## config.mk

```make
export PLATFORM = asap7
export DESIGN_NAME = factor_sieve
export DESIGN_NICKNAME = d
export VERILOG_FILES = /design/src/rtl/factor_sieve.sv
export SDC_FILE = /design/constraint.sdc
export NUM_CORES = 1
export LEC_CHECK = 0
export BUFFER_PORTS_ARGS = -buffer_cell BUFx4_ASAP7_75t_R
export CAP_MARGIN = 40
export CELL_PAD_IN_SITES_DETAIL_PLACEMENT = 0
export CELL_PAD_IN_SITES_GLOBAL_PLACEMENT = 1
export CORE_ASPECT_RATIO = 1.1
export CORE_MARGIN = 3
export CORE_UTILIZATION = 35
export CORNER = TC
export CTS_CLUSTER_SIZE = 10
export DETAILED_ROUTE_END_ITERATION = 6
export PLACE_DENSITY_LB_ADDON = 0.1
export SYNTH_ARGS = -nofsm -noshare
export SYNTH_HDL_FRONTEND = slang
export SYNTH_HIERARCHICAL = 1
export SYNTH_MINIMUM_KEEP_SIZE = 0
export SYNTH_SLANG_ARGS = --single-unit
```

## constraint.sdc

```tcl
# times in ps, capacitances in fF
create_clock -name clk -period 1334 [get_ports clk]
set_input_delay 400.2 -clock clk [delete_from_list [all_inputs] [get_ports clk]]
set_output_delay 400.2 -clock clk [all_outputs]
set_load 5 [all_outputs]
```

## src/rtl/factor_sieve.sv

```systemverilog
// factor_sieve: sweeps 0..255 and streams every number whose divisor bitmap
// (bit i = divisible by i+2) equals, or contains, the latched target bitmap.

module residue_ctr #(
  parameter int unsigned K = 3
) (
  input  logic clk,
  input  logic reset,
  input  logic clr,
  input  logic adv,
  output logic zero
);
  logic [4:0] q;

  always_ff @(posedge clk or posedge reset) begin
    if (reset)    q <= '0;
    else if (clr) q <= '0;
    else if (adv) q <= (q == 5'(K - 1)) ? 5'd0 : q + 5'd1;
  end

  assign zero = (q == 5'd0);
endmodule

module factor_sieve (
  input  logic        clk,
  input  logic        reset,
  input  logic        start,
  input  logic        abort,
  input  logic [17:0] target,
  input  logic        mode,
  input  logic        match_ready,
  output logic        busy,
  output logic        match_valid,
  output logic [7:0]  match_number,
  output logic        done
);
  localparam int NUM_RES = 8;

  function automatic int unsigned res_mod(input int i);
    case (i)
      0:       return 3;
      1:       return 5;
      2:       return 7;
      3:       return 9;
      4:       return 11;
      5:       return 13;
      6:       return 17;
      default: return 19;
    endcase
  endfunction

  typedef enum logic [1:0] {IDLE, SCAN, HOLD, DONE} state_t;

  state_t              state, state_nx;
  logic [7:0]          cand;
  logic [17:0]         tgt;
  logic                mode_q;
  logic [NUM_RES-1:0]  rz;
  logic [17:0]         bm;
  logic                hit;
  logic                load, adv, cap, rel;

  // Odd moduli tracked by wrap counters; powers of two come straight from cand.
  genvar g;
  generate
    for (g = 0; g < NUM_RES; g++) begin : g_res
      localparam int unsigned KM = res_mod(g);
      residue_ctr #(.K(KM)) u_res (
        .clk   (clk),
        .reset (reset),
        .clr   (load),
        .adv   (adv),
        .zero  (rz[g])
      );
    end
  endgenerate

  always_comb begin
    bm      = '0;
    bm[0]   = (cand[0] == 1'b0);
    bm[1]   = rz[0];
    bm[2]   = (cand[1:0] == 2'd0);
    bm[3]   = rz[1];
    bm[5]   = rz[2];
    bm[6]   = (cand[2:0] == 3'd0);
    bm[7]   = rz[3];
    bm[9]   = rz[4];
    bm[11]  = rz[5];
    bm[14]  = (cand[3:0] == 4'd0);
    bm[15]  = rz[6];
    bm[17]  = rz[7];
    // Composite divisors from coprime factor pairs.
    bm[4]   = bm[0] & bm[1];
    bm[8]   = bm[3] & bm[0];
    bm[10]  = bm[2] & bm[1];
    bm[12]  = bm[5] & bm[0];
    bm[13]  = bm[3] & bm[1];
    bm[16]  = bm[7] & bm[0];
  end

  assign hit = mode_q ? ((bm & tgt) == tgt) : (bm == tgt);

  always_ff @(posedge clk or posedge reset) begin
    if (reset) state <= IDLE;
    else       state <= state_nx;
  end

  always_comb begin
    state_nx = state;
    load     = 1'b0;
    adv      = 1'b0;
    cap      = 1'b0;
    rel      = 1'b0;
    case (state)
      IDLE: begin
        if (start) begin
          load     = 1'b1;
          state_nx = SCAN;
        end
      end
      SCAN: begin
        if (abort) begin
          state_nx = IDLE;
        end else if (hit) begin
          cap      = 1'b1;
          state_nx = HOLD;
        end else if (cand == 8'hFF) begin
          state_nx = DONE;
        end else begin
          adv = 1'b1;
        end
      end
      HOLD: begin
        if (abort) begin
          state_nx = IDLE;
        end else if (match_ready) begin
          rel = 1'b1;
          if (cand == 8'hFF) begin
            state_nx = DONE;
          end else begin
            adv      = 1'b1;
            state_nx = SCAN;
          end
        end
      end
      DONE:    state_nx = IDLE;
      default: state_nx = IDLE;
    endcase
  end

  always_ff @(posedge clk or posedge reset) begin
    if (reset) begin
      cand         <= '0;
      tgt          <= '0;
      mode_q       <= 1'b0;
      match_valid  <= 1'b0;
      match_number <= '0;
    end else begin
      if (load) begin
        cand   <= '0;
        tgt    <= target;
        mode_q <= mode;
      end else if (adv) begin
        cand <= cand + 8'd1;
      end
      if (cap) begin
        match_valid  <= 1'b1;
        match_number <= cand;
      end else if (rel || (abort && state != IDLE)) begin
        match_valid <= 1'b0;
      end
    end
  end

  assign busy = (state != IDLE);
  assign done = (state == DONE);
endmodule

```

## asap7_excerpts/config.mk

```make
# Some lines of asap7/config.mk
# A value set with ?= is a default, which the design's own settings replace.
export DONT_USE_CELLS          = *x1p*_ASAP7* *xp*_ASAP7*
export DONT_USE_CELLS          += SDF* ICG*
export MIN_ROUTING_LAYER       ?= M2
export MIN_CLK_ROUTING_LAYER   ?= M4
export MAX_ROUTING_LAYER       ?= M7
```

## asap7_excerpts/tech.lef

```lef
# Some lines of asap7/lef/asap7_tech_1x_201209.lef
LAYER M1
  TYPE ROUTING ;
  DIRECTION VERTICAL ;
  PITCH 0.036 ;
  WIDTH 0.018 ;
END M1
LAYER M2
  TYPE ROUTING ;
  DIRECTION HORIZONTAL ;
  WIDTH 0.018 ;
  PITCH 0.045 0.036 ;
END M2
LAYER M3
  TYPE ROUTING ;
  DIRECTION VERTICAL ;
  PITCH 0.036 ;
  WIDTH 0.018 ;
END M3
LAYER M4
  TYPE ROUTING ;
  DIRECTION HORIZONTAL ;
  PITCH 0.048 ;
  WIDTH 0.024 ;
END M4
LAYER M5
  TYPE ROUTING ;
  DIRECTION VERTICAL ;
  PITCH 0.048 ;
  WIDTH 0.024 ;
END M5
LAYER M6
  TYPE ROUTING ;
  DIRECTION HORIZONTAL ;
  PITCH 0.064 ;
  WIDTH 0.032 ;
END M6
LAYER M7
  TYPE ROUTING ;
  DIRECTION VERTICAL ;
  PITCH 0.064 ;
  WIDTH 0.032 ;
  TYPE ROUTING ;
  DIRECTION VERTICAL ;
END M7
# Some lines of asap7/lef/asap7sc7p5t_28_R_1x_220121a.lef
SITE asap7sc7p5t
  CLASS CORE ;
  SIZE 0.054 BY 0.270 ;
END asap7sc7p5t
```

## asap7_excerpts/setRC.tcl

```tcl
# Some lines of asap7/setRC.tcl
# Resistance in kohm and capacitance in fF, per um of wire. Final timing uses extracted values instead.
set_layer_rc -layer M2 -resistance 4.62311E-02 -capacitance 1.84542E-01
set_layer_rc -layer M3 -resistance 3.63251E-02 -capacitance 1.53955E-01
set_layer_rc -layer M4 -resistance 2.03083E-02 -capacitance 1.89434E-01
set_layer_rc -layer M5 -resistance 1.93005E-02 -capacitance 1.71593E-01
set_layer_rc -layer M6 -resistance 1.18619E-02 -capacitance 1.76146E-01
set_layer_rc -layer M7 -resistance 1.25311E-02 -capacitance 1.47030E-01
set_wire_rc -signal -resistance 3.23151E-02 -capacitance 1.73323E-01
set_wire_rc -clock -resistance 5.13971E-02 -capacitance 1.44549E-01
```

## asap7_excerpts/cells.lib

```liberty
/* Parts of the Liberty data used for synthesis and timing (excerpt, values as in the source). It
   holds, for a selection of cell families, the type with the most instances after synthesis. Some
   cells of the worst setup path after layout are included. Some of that path's arcs have their
   delay table, in full. Units and nominal conditions, the same in each file, are given once. Other
   cells, attributes and tables are omitted. */
/* asap7/lib/NLDM/asap7sc7p5t_INVBUF_RVT_TT_nldm_220122.lib.gz */
library (asap7sc7p5t_INVBUF_RVT_TT_nldm_211120) {
  delay_model : table_lookup;
  capacitive_load_unit (1,ff);
  leakage_power_unit : "1pW";
  time_unit : "1ps";
  voltage_unit : "1V";
  nom_temperature : 25;
  nom_voltage : 0.7;
  operating_conditions (PVT_0P7V_25C) {
    process : 1;
    temperature : 25;
    voltage : 0.7;
  }
  lu_table_template (delay_template_7x7_x1) {
    variable_1 : input_net_transition;
    variable_2 : total_output_net_capacitance;
  }
  cell (BUFx4_ASAP7_75t_R) {
    area : 0.10206;
    pin (Y) {
      direction : output;
      function : "A";
      timing () {
        related_pin : "A";
        timing_sense : positive_unate;
        timing_type : combinational;
        cell_fall (delay_template_7x7_x1) {
          index_1 ("5, 10, 20, 40, 80, 160, 320");
          index_2 ("2.88, 5.76, 11.52, 23.04, 46.08, 92.16, 184.32");
          values ( \
            "26.2343, 29.8807, 35.8191, 46.0612, 65.2762, 102.994, 178.149", \
            "27.8941, 31.5193, 37.4587, 47.7371, 66.9636, 104.715, 179.896", \
            "31.4725, 35.1102, 41.0524, 51.3385, 70.5737, 108.308, 183.491", \
            "38.9116, 42.5448, 48.4766, 58.6905, 77.8623, 115.406, 190.55", \
            "50.9699, 54.8296, 60.9802, 71.3553, 90.5755, 128.231, 203.381", \
            "67.451, 71.7564, 78.3801, 89.2315, 108.58, 146.122, 221.033", \
            "89.6679, 94.5543, 101.947, 113.531, 133.21, 170.792, 245.969" \
          );
        }
      }
    }
    pin (A) {
      direction : input;
      capacitance : 0.538751;
    }
  }
  cell (INVx1_ASAP7_75t_R) {
    area : 0.04374;
    leakage_power () {
      value : 51.1588;
    }
    pin (Y) {
      direction : output;
      function : "!A";
    }
    pin (A) {
      direction : input;
      capacitance : 0.619928;
    }
  }
}
/* asap7/lib/NLDM/asap7sc7p5t_OA_RVT_TT_nldm_211120.lib.gz */
library (asap7sc7p5t_OA_RVT_TT_nldm_211120) {
  cell (OA21x2_ASAP7_75t_R) {
    area : 0.10206;
    leakage_power () {
      value : 177.822;
    }
    pin (Y) {
      direction : output;
      function : "(A1 * B) + (A2 * B)";
    }
    pin (A1) {
      direction : input;
      capacitance : 0.554684;
    }
    pin (A2) {
      direction : input;
      capacitance : 0.584891;
    }
    pin (B) {
      direction : input;
      capacitance : 0.572654;
    }
  }
}
/* asap7/lib/NLDM/asap7sc7p5t_SEQ_RVT_TT_nldm_220123.lib */
library (asap7sc7p5t_SEQ_RVT_TT_nldm_220123) {
  cell (DFFASRHQNx1_ASAP7_75t_R) {
    area : 0.37908;
    leakage_power () {
      value : 288.555;
    }
    pin (QN) {
      direction : output;
      function : "IQN";
    }
    pin (CLK) {
      direction : input;
      capacitance : 0.462899;
    }
    pin (D) {
      direction : input;
      capacitance : 0.561679;
    }
    pin (RESETN) {
      direction : input;
      capacitance : 0.73979;
    }
    pin (SETN) {
      direction : input;
      capacitance : 1.07945;
    }
    ff (IQN,IQNN) {
      clear : "!SETN";
      clocked_on : "CLK";
      next_state : "!D";
      preset : "!RESETN";
    }
  }
}
/* asap7/lib/NLDM/asap7sc7p5t_SIMPLE_RVT_TT_nldm_211120.lib.gz */
library (asap7sc7p5t_SIMPLE_RVT_TT_nldm_211120) {
  lu_table_template (delay_template_7x7_x1) {
    variable_1 : input_net_transition;
    variable_2 : total_output_net_capacitance;
  }
  cell (AND4x1_ASAP7_75t_R) {
    area : 0.10206;
    pin (Y) {
      direction : output;
      function : "(A * B * C * D)";
      timing () {
        related_pin : "B";
        timing_sense : positive_unate;
        timing_type : combinational;
        cell_fall (delay_template_7x7_x1) {
          index_1 ("5, 10, 20, 40, 80, 160, 320");
          index_2 ("0.72, 1.44, 2.88, 5.76, 11.52, 23.04, 46.08");
          values ( \
            "14.7378, 17.4106, 22.2959, 31.7284, 50.4428, 87.7776, 162.379", \
            "16.6096, 19.2973, 24.1947, 33.6334, 52.3494, 89.6741, 164.287", \
            "20.0364, 22.7254, 27.6096, 37.0764, 55.809, 93.1557, 167.758", \
            "25.2382, 28.0308, 33.0519, 42.5516, 61.287, 98.6214, 173.244", \
            "32.2405, 35.1427, 40.2914, 49.862, 68.6859, 106.051, 180.658", \
            "41.3311, 44.619, 49.9686, 59.5894, 78.4242, 115.84, 190.495", \
            "52.9947, 56.6409, 62.5462, 72.4795, 91.2941, 128.669, 203.316" \
          );
        }
      }
    }
    pin (A) {
      direction : input;
      capacitance : 0.59462;
    }
    pin (B) {
      direction : input;
      capacitance : 0.552521;
    }
    pin (C) {
      direction : input;
      capacitance : 0.549304;
    }
    pin (D) {
      direction : input;
      capacitance : 0.567779;
    }
  }
  cell (NOR2x1_ASAP7_75t_R) {
    area : 0.08748;
    leakage_power () {
      value : 82.0628;
    }
    pin (Y) {
      direction : output;
      function : "(!A * !B)";
    }
    pin (A) {
      direction : input;
      capacitance : 1.00136;
    }
    pin (B) {
      direction : input;
      capacitance : 1.01718;
    }
  }
  cell (OR4x1_ASAP7_75t_R) {
    area : 0.10206;
    pin (Y) {
      direction : output;
      function : "(A) + (B) + (C) + (D)";
      timing () {
        related_pin : "A";
        timing_sense : positive_unate;
        timing_type : combinational;
        cell_rise (delay_template_7x7_x1) {
          index_1 ("5, 10, 20, 40, 80, 160, 320");
          index_2 ("0.72, 1.44, 2.88, 5.76, 11.52, 23.04, 46.08");
          values ( \
            "13.4965, 16.5622, 22.3852, 33.8105, 56.504, 101.923, 192.663", \
            "15.1914, 18.2426, 24.071, 35.4934, 58.1986, 103.6, 194.358", \
            "18.1063, 21.1593, 26.9953, 38.4484, 61.2003, 106.591, 197.345", \
            "21.9844, 25.084, 31.0253, 42.5013, 65.2726, 110.771, 201.442", \
            "26.9905, 30.1894, 36.0857, 47.6468, 70.5972, 115.995, 206.702", \
            "33.1237, 36.5243, 42.4789, 53.9516, 76.5842, 121.73, 212.78", \
            "39.431, 43.3331, 49.5891, 60.8946, 83.9338, 128.99, 220.046" \
          );
        }
      }
    }
    pin (A) {
      direction : input;
      capacitance : 0.596175;
    }
    pin (B) {
      direction : input;
      capacitance : 0.551855;
    }
    pin (C) {
      direction : input;
      capacitance : 0.547777;
    }
    pin (D) {
      direction : input;
      capacitance : 0.567232;
    }
  }
}
```

# --- After elaboration in Yosys (flattened, before gate mapping) ---
# Cells that the tools add are included.
totals:
  output_inout_bits: 11
  romBits: 0
  mem_bits_rw: 0
  register_bits: 78
  in_bits: 24
  elab_cells: 117
  latchBits: 0
  memories: 0
classes:
  mux: 51
  addsub: 9
  n_lt_le_gt_ge: 0
  n_bitwise: 8
  n_shift: 0
  div_mod_pow: 0
  reduce_logical: 18
  n_mul: 0
  n_eq_ne: 17
op_table:
  columns: ["op", "count"]
  rows:
  - ["$mux 5", 24]
  - ["$add 5x1->5 const B", 8]
  - ["$logic_not 5->1", 8]
  - ["$eq 18x18->1", 2]
  - ["$and 18x18->18", 1]
  - ["$mux 1", 16]
  - ["$mux 8", 2]
  - ["$eq 5x4->1 const B", 3]
  - ["$mux 2", 7]
  - ["$eq 5x3->1 const B", 2]
  - ["$eq 5x5->1 const B", 2]
  - ["$add 8x1->8 const B", 1]
  - ["$eq 8x8->1 const B", 1]
  - ["$pmux 2 s4", 1]
  - ["$and 1x1->1", 6]
  - ["$reduce_bool 2->1", 3]
  - ["$eq 5x2->1 const B", 1]
  - ["$eq 2x2->1 const B", 2]
  - ["$logic_not 2->1", 2]
  - ["$logic_not 4->1", 1]
  - ["$ne 4x4->1 const B", 1]
  - ["$logic_not 3->1", 1]
  - ["$ne 3x3->1 const B", 1]
  - ["$reduce_and 3->1", 1]
  - ["other kinds (6)", 6]

# --- Depth between registers and ports, before layout ---
logic_depth:
  ltp_word: 10
  mapped_depth: 14
  ltp_nobuf: 11

# --- Modules after synthesis ---
# The synthesis kept the hierarchy.
modules_own_cells:
  columns: ["module", "cells_each", "seq_area_each_um2", "n_inst", "area_per_inst_um2"]
  rows:
  - ["factor_sieve", 241, 14.405, 1, 33.519]
  - ["residue_ctr (g_res[3].u_res)", 39, 1.895, 1, 5.322]
  - ["residue_ctr (g_res[5].u_res)", 37, 1.895, 1, 5.176]
  - ["residue_ctr (g_res[2].u_res)", 38, 1.895, 1, 4.986]
  - ["residue_ctr (g_res[4].u_res)", 32, 1.895, 1, 4.782]
  - ["residue_ctr (g_res[0].u_res)", 36, 1.895, 1, 4.709]
  - ["residue_ctr (g_res[6].u_res)", 33, 1.895, 1, 4.607]
  - ["residue_ctr (g_res[1].u_res)", 33, 1.895, 1, 4.491]
  - ["residue_ctr (g_res[7].u_res)", 32, 1.895, 1, 4.374]

# --- Worst setup path after synthesis ---
# OpenSTA, ideal clock, no wires.
synth_timing:
  path_type: "in2reg"
  start: "input abort"
  end: "register g_res[4].u_res.q[1]"
  stages: 9
  slack_ps: 537.7
  setup_time_ps: 8.4
  required_time_ps: 1325.6
  t_arrival_ps: 787.9
  n_path_buf: 0
  cell_sequence: "INVx1 -> AND4x1 -> AO21x1 -> AND2x4 -> NAND2x2 -> INVx1 -> INVx1 -> OR5x1 -> AND4x1"
synth_between:
  elab_chain_len: 3
  elab_cells_between_ends: 4
  cone_classes: "3 x mux; 1 x reduce/logical"
synth_lines:
  columns: ["element", "line_no", "source"]
  rows:
  - ["start: declaration", "28", "input logic abort,"]
  - ["$mux 1 (on tied branches)", "134, 122", null]
  - ["$pmux 1 s2 *", "114", "case (state)"]
  - ["via adv", "61", "logic load, adv, cap, rel;"]
  - ["$reduce_bool 2->1 (no line) *", null, null]
  - ["end signal: assignment", "18", "else if (adv) q <= (q == 5'(K - 1)) ? 5'd0 : q + 5'd1;"]
  - ["end: declaration", "13", "logic [4:0] q;"]
# The timed path passes the listed nets; every way through them passes the cells marked *.
# A chain may end at the register's enable or synchronous reset.

# --- Worst setup path in the final report ---
# Same ends and word-level chain as after synthesis.

# --- Use of the excerpt's cells after synthesis ---
synth_cells_by_type:
  columns: ["cell", "count", "area_um2"]
  rows:
  - ["DFFASRHQNx1", 78, 29.568]
  - ["INVx1", 65, 2.843]
  - ["NOR2x1", 44, 3.849]
  - ["OA21x2", 41, 4.184]
  - ["OR4x1", 15, 1.531]
  - ["AND4x1", 13, 1.327]
  - ["types not in the excerpt (35)", 265, 28.664]
  - ["all cells", 521, 71.967]

# --- Worst setup path after layout, arc by arc ---
# Loads are pin plus wire capacitance. Wire resistance can move a delay away from a plain table lookup.
layout_launch:
  path_type: "in2reg"
  port_arrival_ps: 400.2
layout_arcs:
  columns: ["cell", "arc", "edge_in_out", "wire_delay_in_ps", "in_slew_ps", "output_load_fF", "cell_delay_ps"]
  rows:
  - ["BUFx4", "A to Y", "fall to fall", 0.1, 0.4, 2.49, 24.1]
  - ["INVx1", "A to Y", "fall to rise", 0.3, 12.4, 1.26, 11.7]
  - ["AND4x1", "C to Y", "rise to rise", 0.1, 14.7, 2.96, 42.3]
  - ["OR4x1", "A to Y", "rise to rise", 0.4, 35.4, 8.39, 50.9]
  - ["NAND2x2", "B to Y", "rise to fall", 2.0, 81.1, 6.68, 31.8]
  - ["INVx2", "A to Y", "fall to rise", 1.3, 41.8, 0.67, 12.3]
  - ["BUFx3", "A to Y", "rise to rise", 0.0, 13.2, 44.61, 61.6]
  - ["INVx1", "A to Y", "rise to fall", 31.2, 176.0, 5.15, 61.5]
  - ["OR5x1", "C to Y", "fall to fall", 0.3, 76.0, 2.16, 64.0]
  - ["AND4x1", "B to Y", "fall to fall", 0.3, 28.2, 0.72, 22.1]
layout_capture:
  t_arrival_ps: 818.5
  required_time_ps: 1391.8
  slack_ps: 573.2

==> run_results.csv <==
group,metric,value,unit
clocking,cts_setup_buffers,0,
clocking,clk_latency,64,ps
routing,wirelength,1430,um
final_layout,fin_nets,632,
place,placed_area,78.5,um2
place,io_buffers,34,
setup_path,r2r.worst_path.cells,12,
place,place_congestion,0.529,
sta,whs,58.6,ps
place,hpwl,1070,um
yosys,netlist_area,72.0,um2
clocking,cts_hold_buf,0,
final_layout,stdcell_area,80.5,um2
global_routing,track_usage,4.19,%
sta,slew_violations,0,
sta,worst_pin_slew,189,ps
clocking,cts_resized,0,
yosys,yosys_warnings,40,
sta,slew_headroom,41.1,%
setup_path,cp_data_arrival_time,819,ps
min_path,hold_class,"reg -> reg",
global_routing,grt_pass1_vias,4395,
sta,timing.final.hold_violations,0,
setup_path,endpoint_kind,"flop",
min_path,whs_path_depth,1,
power_and_ir_drop,power.leakage,56.1,nW
clocking,cts_max_level,3,
place,place_inst,705,
yosys,synth_flop_cell,"DFFASRHQNx1",
run,drv_cap,0,
final_layout,most-common-layout-cells,"78 x DFFASRHQNx1, 78 x TIEHIx1, 64 x INVx1, 44 x NOR2x1, 43 x BUFx4",
final_layout,ff_latch_area,29.6,um2
floorplan,fp.coreArea,198,um2
setup_path,crit_family,"simple AND/OR/NAND/NOR gates",
setup_path,critical_path.max_stage_delay,64,ps
place,post-place-ws,524,ps
routing,ant_nets,0,
final_layout,stdcell_count,720,
min_path,holdPathEnd,"match_valid$_DFFE_PP0P_",
floorplan,die_w,19.7,um
yosys,synth.distinct_cells,41,
yosys,syn_area_per_cell,0.138,um2
setup_path,critPathSlowestCell,"OR5x1",
sta,period_needed,761,ps
sta,setup_viol,0,
floorplan,num_rows,54,
setup_path,critPathBufInv,5,
clocking,clock_path_buffers,2,
yosys,synth_cells,521,
routing,drtPass1Iterations,4,
power_and_ir_drop,power_density,2690,mW/mm2
routing,drcViolationCount,0,
clocking,cts_tree,"done",
clocking,path_clk_slew,23,ps
setup_path,cp_max_fo,52,
clocking,cts_buffers,9,
clocking,cts.sinks,78,
final_layout,antenna_cells,0,
final_layout,final_util,40.5,%
floorplan,num_io_pins,35,
routing,viasPerCell,6.83,
min_path,worstHoldStart,"match_valid$_DFFE_PP0P_",
yosys,yosysSeqAreaShare,41.1,%
final_layout,area_growth,11.8,%
floorplan,initial_utilization,36.3,%
run_status,outcome,"finished clean",
global_routing,grt_max_degree,53,
sta,rsz0062_at_grt,"false",
setup_path,crit_type,"in -> reg",
setup_path,path_cells,"BUFx4 -> INVx1 -> AND4x1 -> OR4x1 -> NAND2x2 -> INVx2 -> BUFx3 -> INVx1 -> OR5x1 -> AND4x1",
clocking,root_buffer,"BUFx4",
final_layout,multi_input_area,35.7,um2
global_routing,grt_overflow,0,
setup_path,r2r-end,"g_res[4].u_res/q[1]$_DFFE_PP0P_",
setup_path,r2r-start,"g_res[3].u_res/q[0]$_DFFE_PP0P_",
yosys,synthArstFlopShare,100,%
sta,skew,4.60,ps
setup_path,crit_required,1392,ps
sta,fmax,1310,MHz
sta,post-route-period-util,57.0,%
sta,setup_slack,573,ps
routing,vias,4918,
global_routing,grt_pass1_wl,2250,um
routing,wl_per_cell,1.99,um
sta,setup_tns,0,ps
power_and_ir_drop,ir_drop,0.689,mV
final_layout,nFillCells,1032,
power_and_ir_drop,power,217,uW
floorplan,die_h,21.0,um
setup_path,startpoint_type,"primary input",
routing,drt_iter0_drc,96,
floorplan,die_area,414,um2
setup_path,reg2reg_setup_slack,687,ps
yosys,ys_ff_latch,78,
final_layout,drive_gt1_share,26.3,%
per-layer routing:
metal,routed length (um),GRT usage [%],up-vias
M7,0,0,-
M6,0,0,0
M5,55,1.69,0
M4,82,1.31,27
M3,671,7.78,172
M2,623,9.66,2813
M1,-,-,1906
report_power, final:
| group | total [mW] | switching, mW | internal (mW) |
|---|---|---|---|
| clock network | 0.0500 | 0.0237 | 0.0263 |
| registers | 0.0875 | 0.0216 | 0.0659 |
| logic | 0.0791 | 0.0388 | 0.0402 |
| total | 0.217 | 0.0841 | 0.132 |
worst max-delay path by stage:
stage                     startpoint                               to  cells after the start  slack (ps)
after CTS                      start  g_res[0].u_res/q[4]$_DFFE_PP0P_                      8         593
after global routing           abort  g_res[4].u_res/q[1]$_DFFE_PP0P_                     10         561
final                          abort  g_res[4].u_res/q[1]$_DFFE_PP0P_                     10         573
after global placement         abort  g_res[4].u_res/q[1]$_DFFE_PP0P_                     10         521
after floorplan                abort  g_res[4].u_res/q[1]$_DFFE_PP0P_                      9         538
after detailed placement       start  g_res[0].u_res/q[4]$_DFFE_PP0P_                      8         524
registers in the layout, summed over array words and instances (netlist names):
register and cells:
cand 8, g_res.u_res/q 40, match_number 8, mode_q 1, tgt 18, state 2
match_valid 1
synth_stat cells (2+ instances only):
| cell | n | share of area (%) |
|---|---|---|
| OR4x2 | 2 | 0.32 |
| OR2x2 | 9 | 1.1 |
| OA31x2 | 5 | 1.5 |
| AND4x1 | 13 | 1.8 |
| DFFASRHQNx1 | 78 | 41 |
| TIEHIx1 | 9 | 0.55 |
| OA211x2 | 14 | 2.3 |
| AO31x2 | 2 | 0.65 |
| OAI22x1 | 3 | 0.61 |
| AO22x1 | 6 | 1.1 |
| AOI211x1 | 8 | 1.9 |
| AND5x1 | 13 | 2.1 |
| OR4x1 | 15 | 2.1 |
| INVx1 | 65 | 4.0 |
| NAND3x1 | 2 | 0.45 |
| OR5x1 | 9 | 1.5 |
| OA21x2 | 41 | 5.8 |
| OAI21x1 | 7 | 1.1 |
| AO21x1 | 21 | 2.6 |
| AND3x1 | 19 | 2.3 |
| NOR3x1 | 5 | 1.1 |
| NAND2x1 | 35 | 4.3 |
| NOR2x1 | 44 | 5.3 |
| BUFx2 | 8 | 0.81 |
| AND3x2 | 2 | 0.28 |
| BUFx4f | 2 | 0.32 |
| AND4x2 | 4 | 0.65 |
| AOI21x1 | 15 | 2.4 |
| BUFx3 | 6 | 0.73 |
| AO21x2 | 5 | 0.71 |
| XNOR2x2 | 3 | 0.67 |
| BUFx6f | 14 | 2.8 |
| AND2x2 | 16 | 1.9 |
| OR3x1 | 14 | 1.7 |
layout make-up:
cell class	count	share of cell area, %
flip-flops and latches	78	36.8
clock inverters	1	0.127
repair buffers	37	4.64
inverters	66	3.62
multi-input cells	338	44.4
tie cells	78	4.24
clock buffers	14	2.30
well taps	108	3.91
logic make-up (layout without fill, tap and decap cells):
group	after synthesis	count (layout)	share of synthesized area [%]
AND/OR/NAND/NOR	205	205	27.7
AO/OA/AOI/OAI	130	130	21.3
other	9	78	0.547
XOR/XNOR	3	3	0.669
buffers and inverters	96	118	8.73
flip-flops	78	78	41.1
Note: power is estimated with default switching activity, not from simulation.
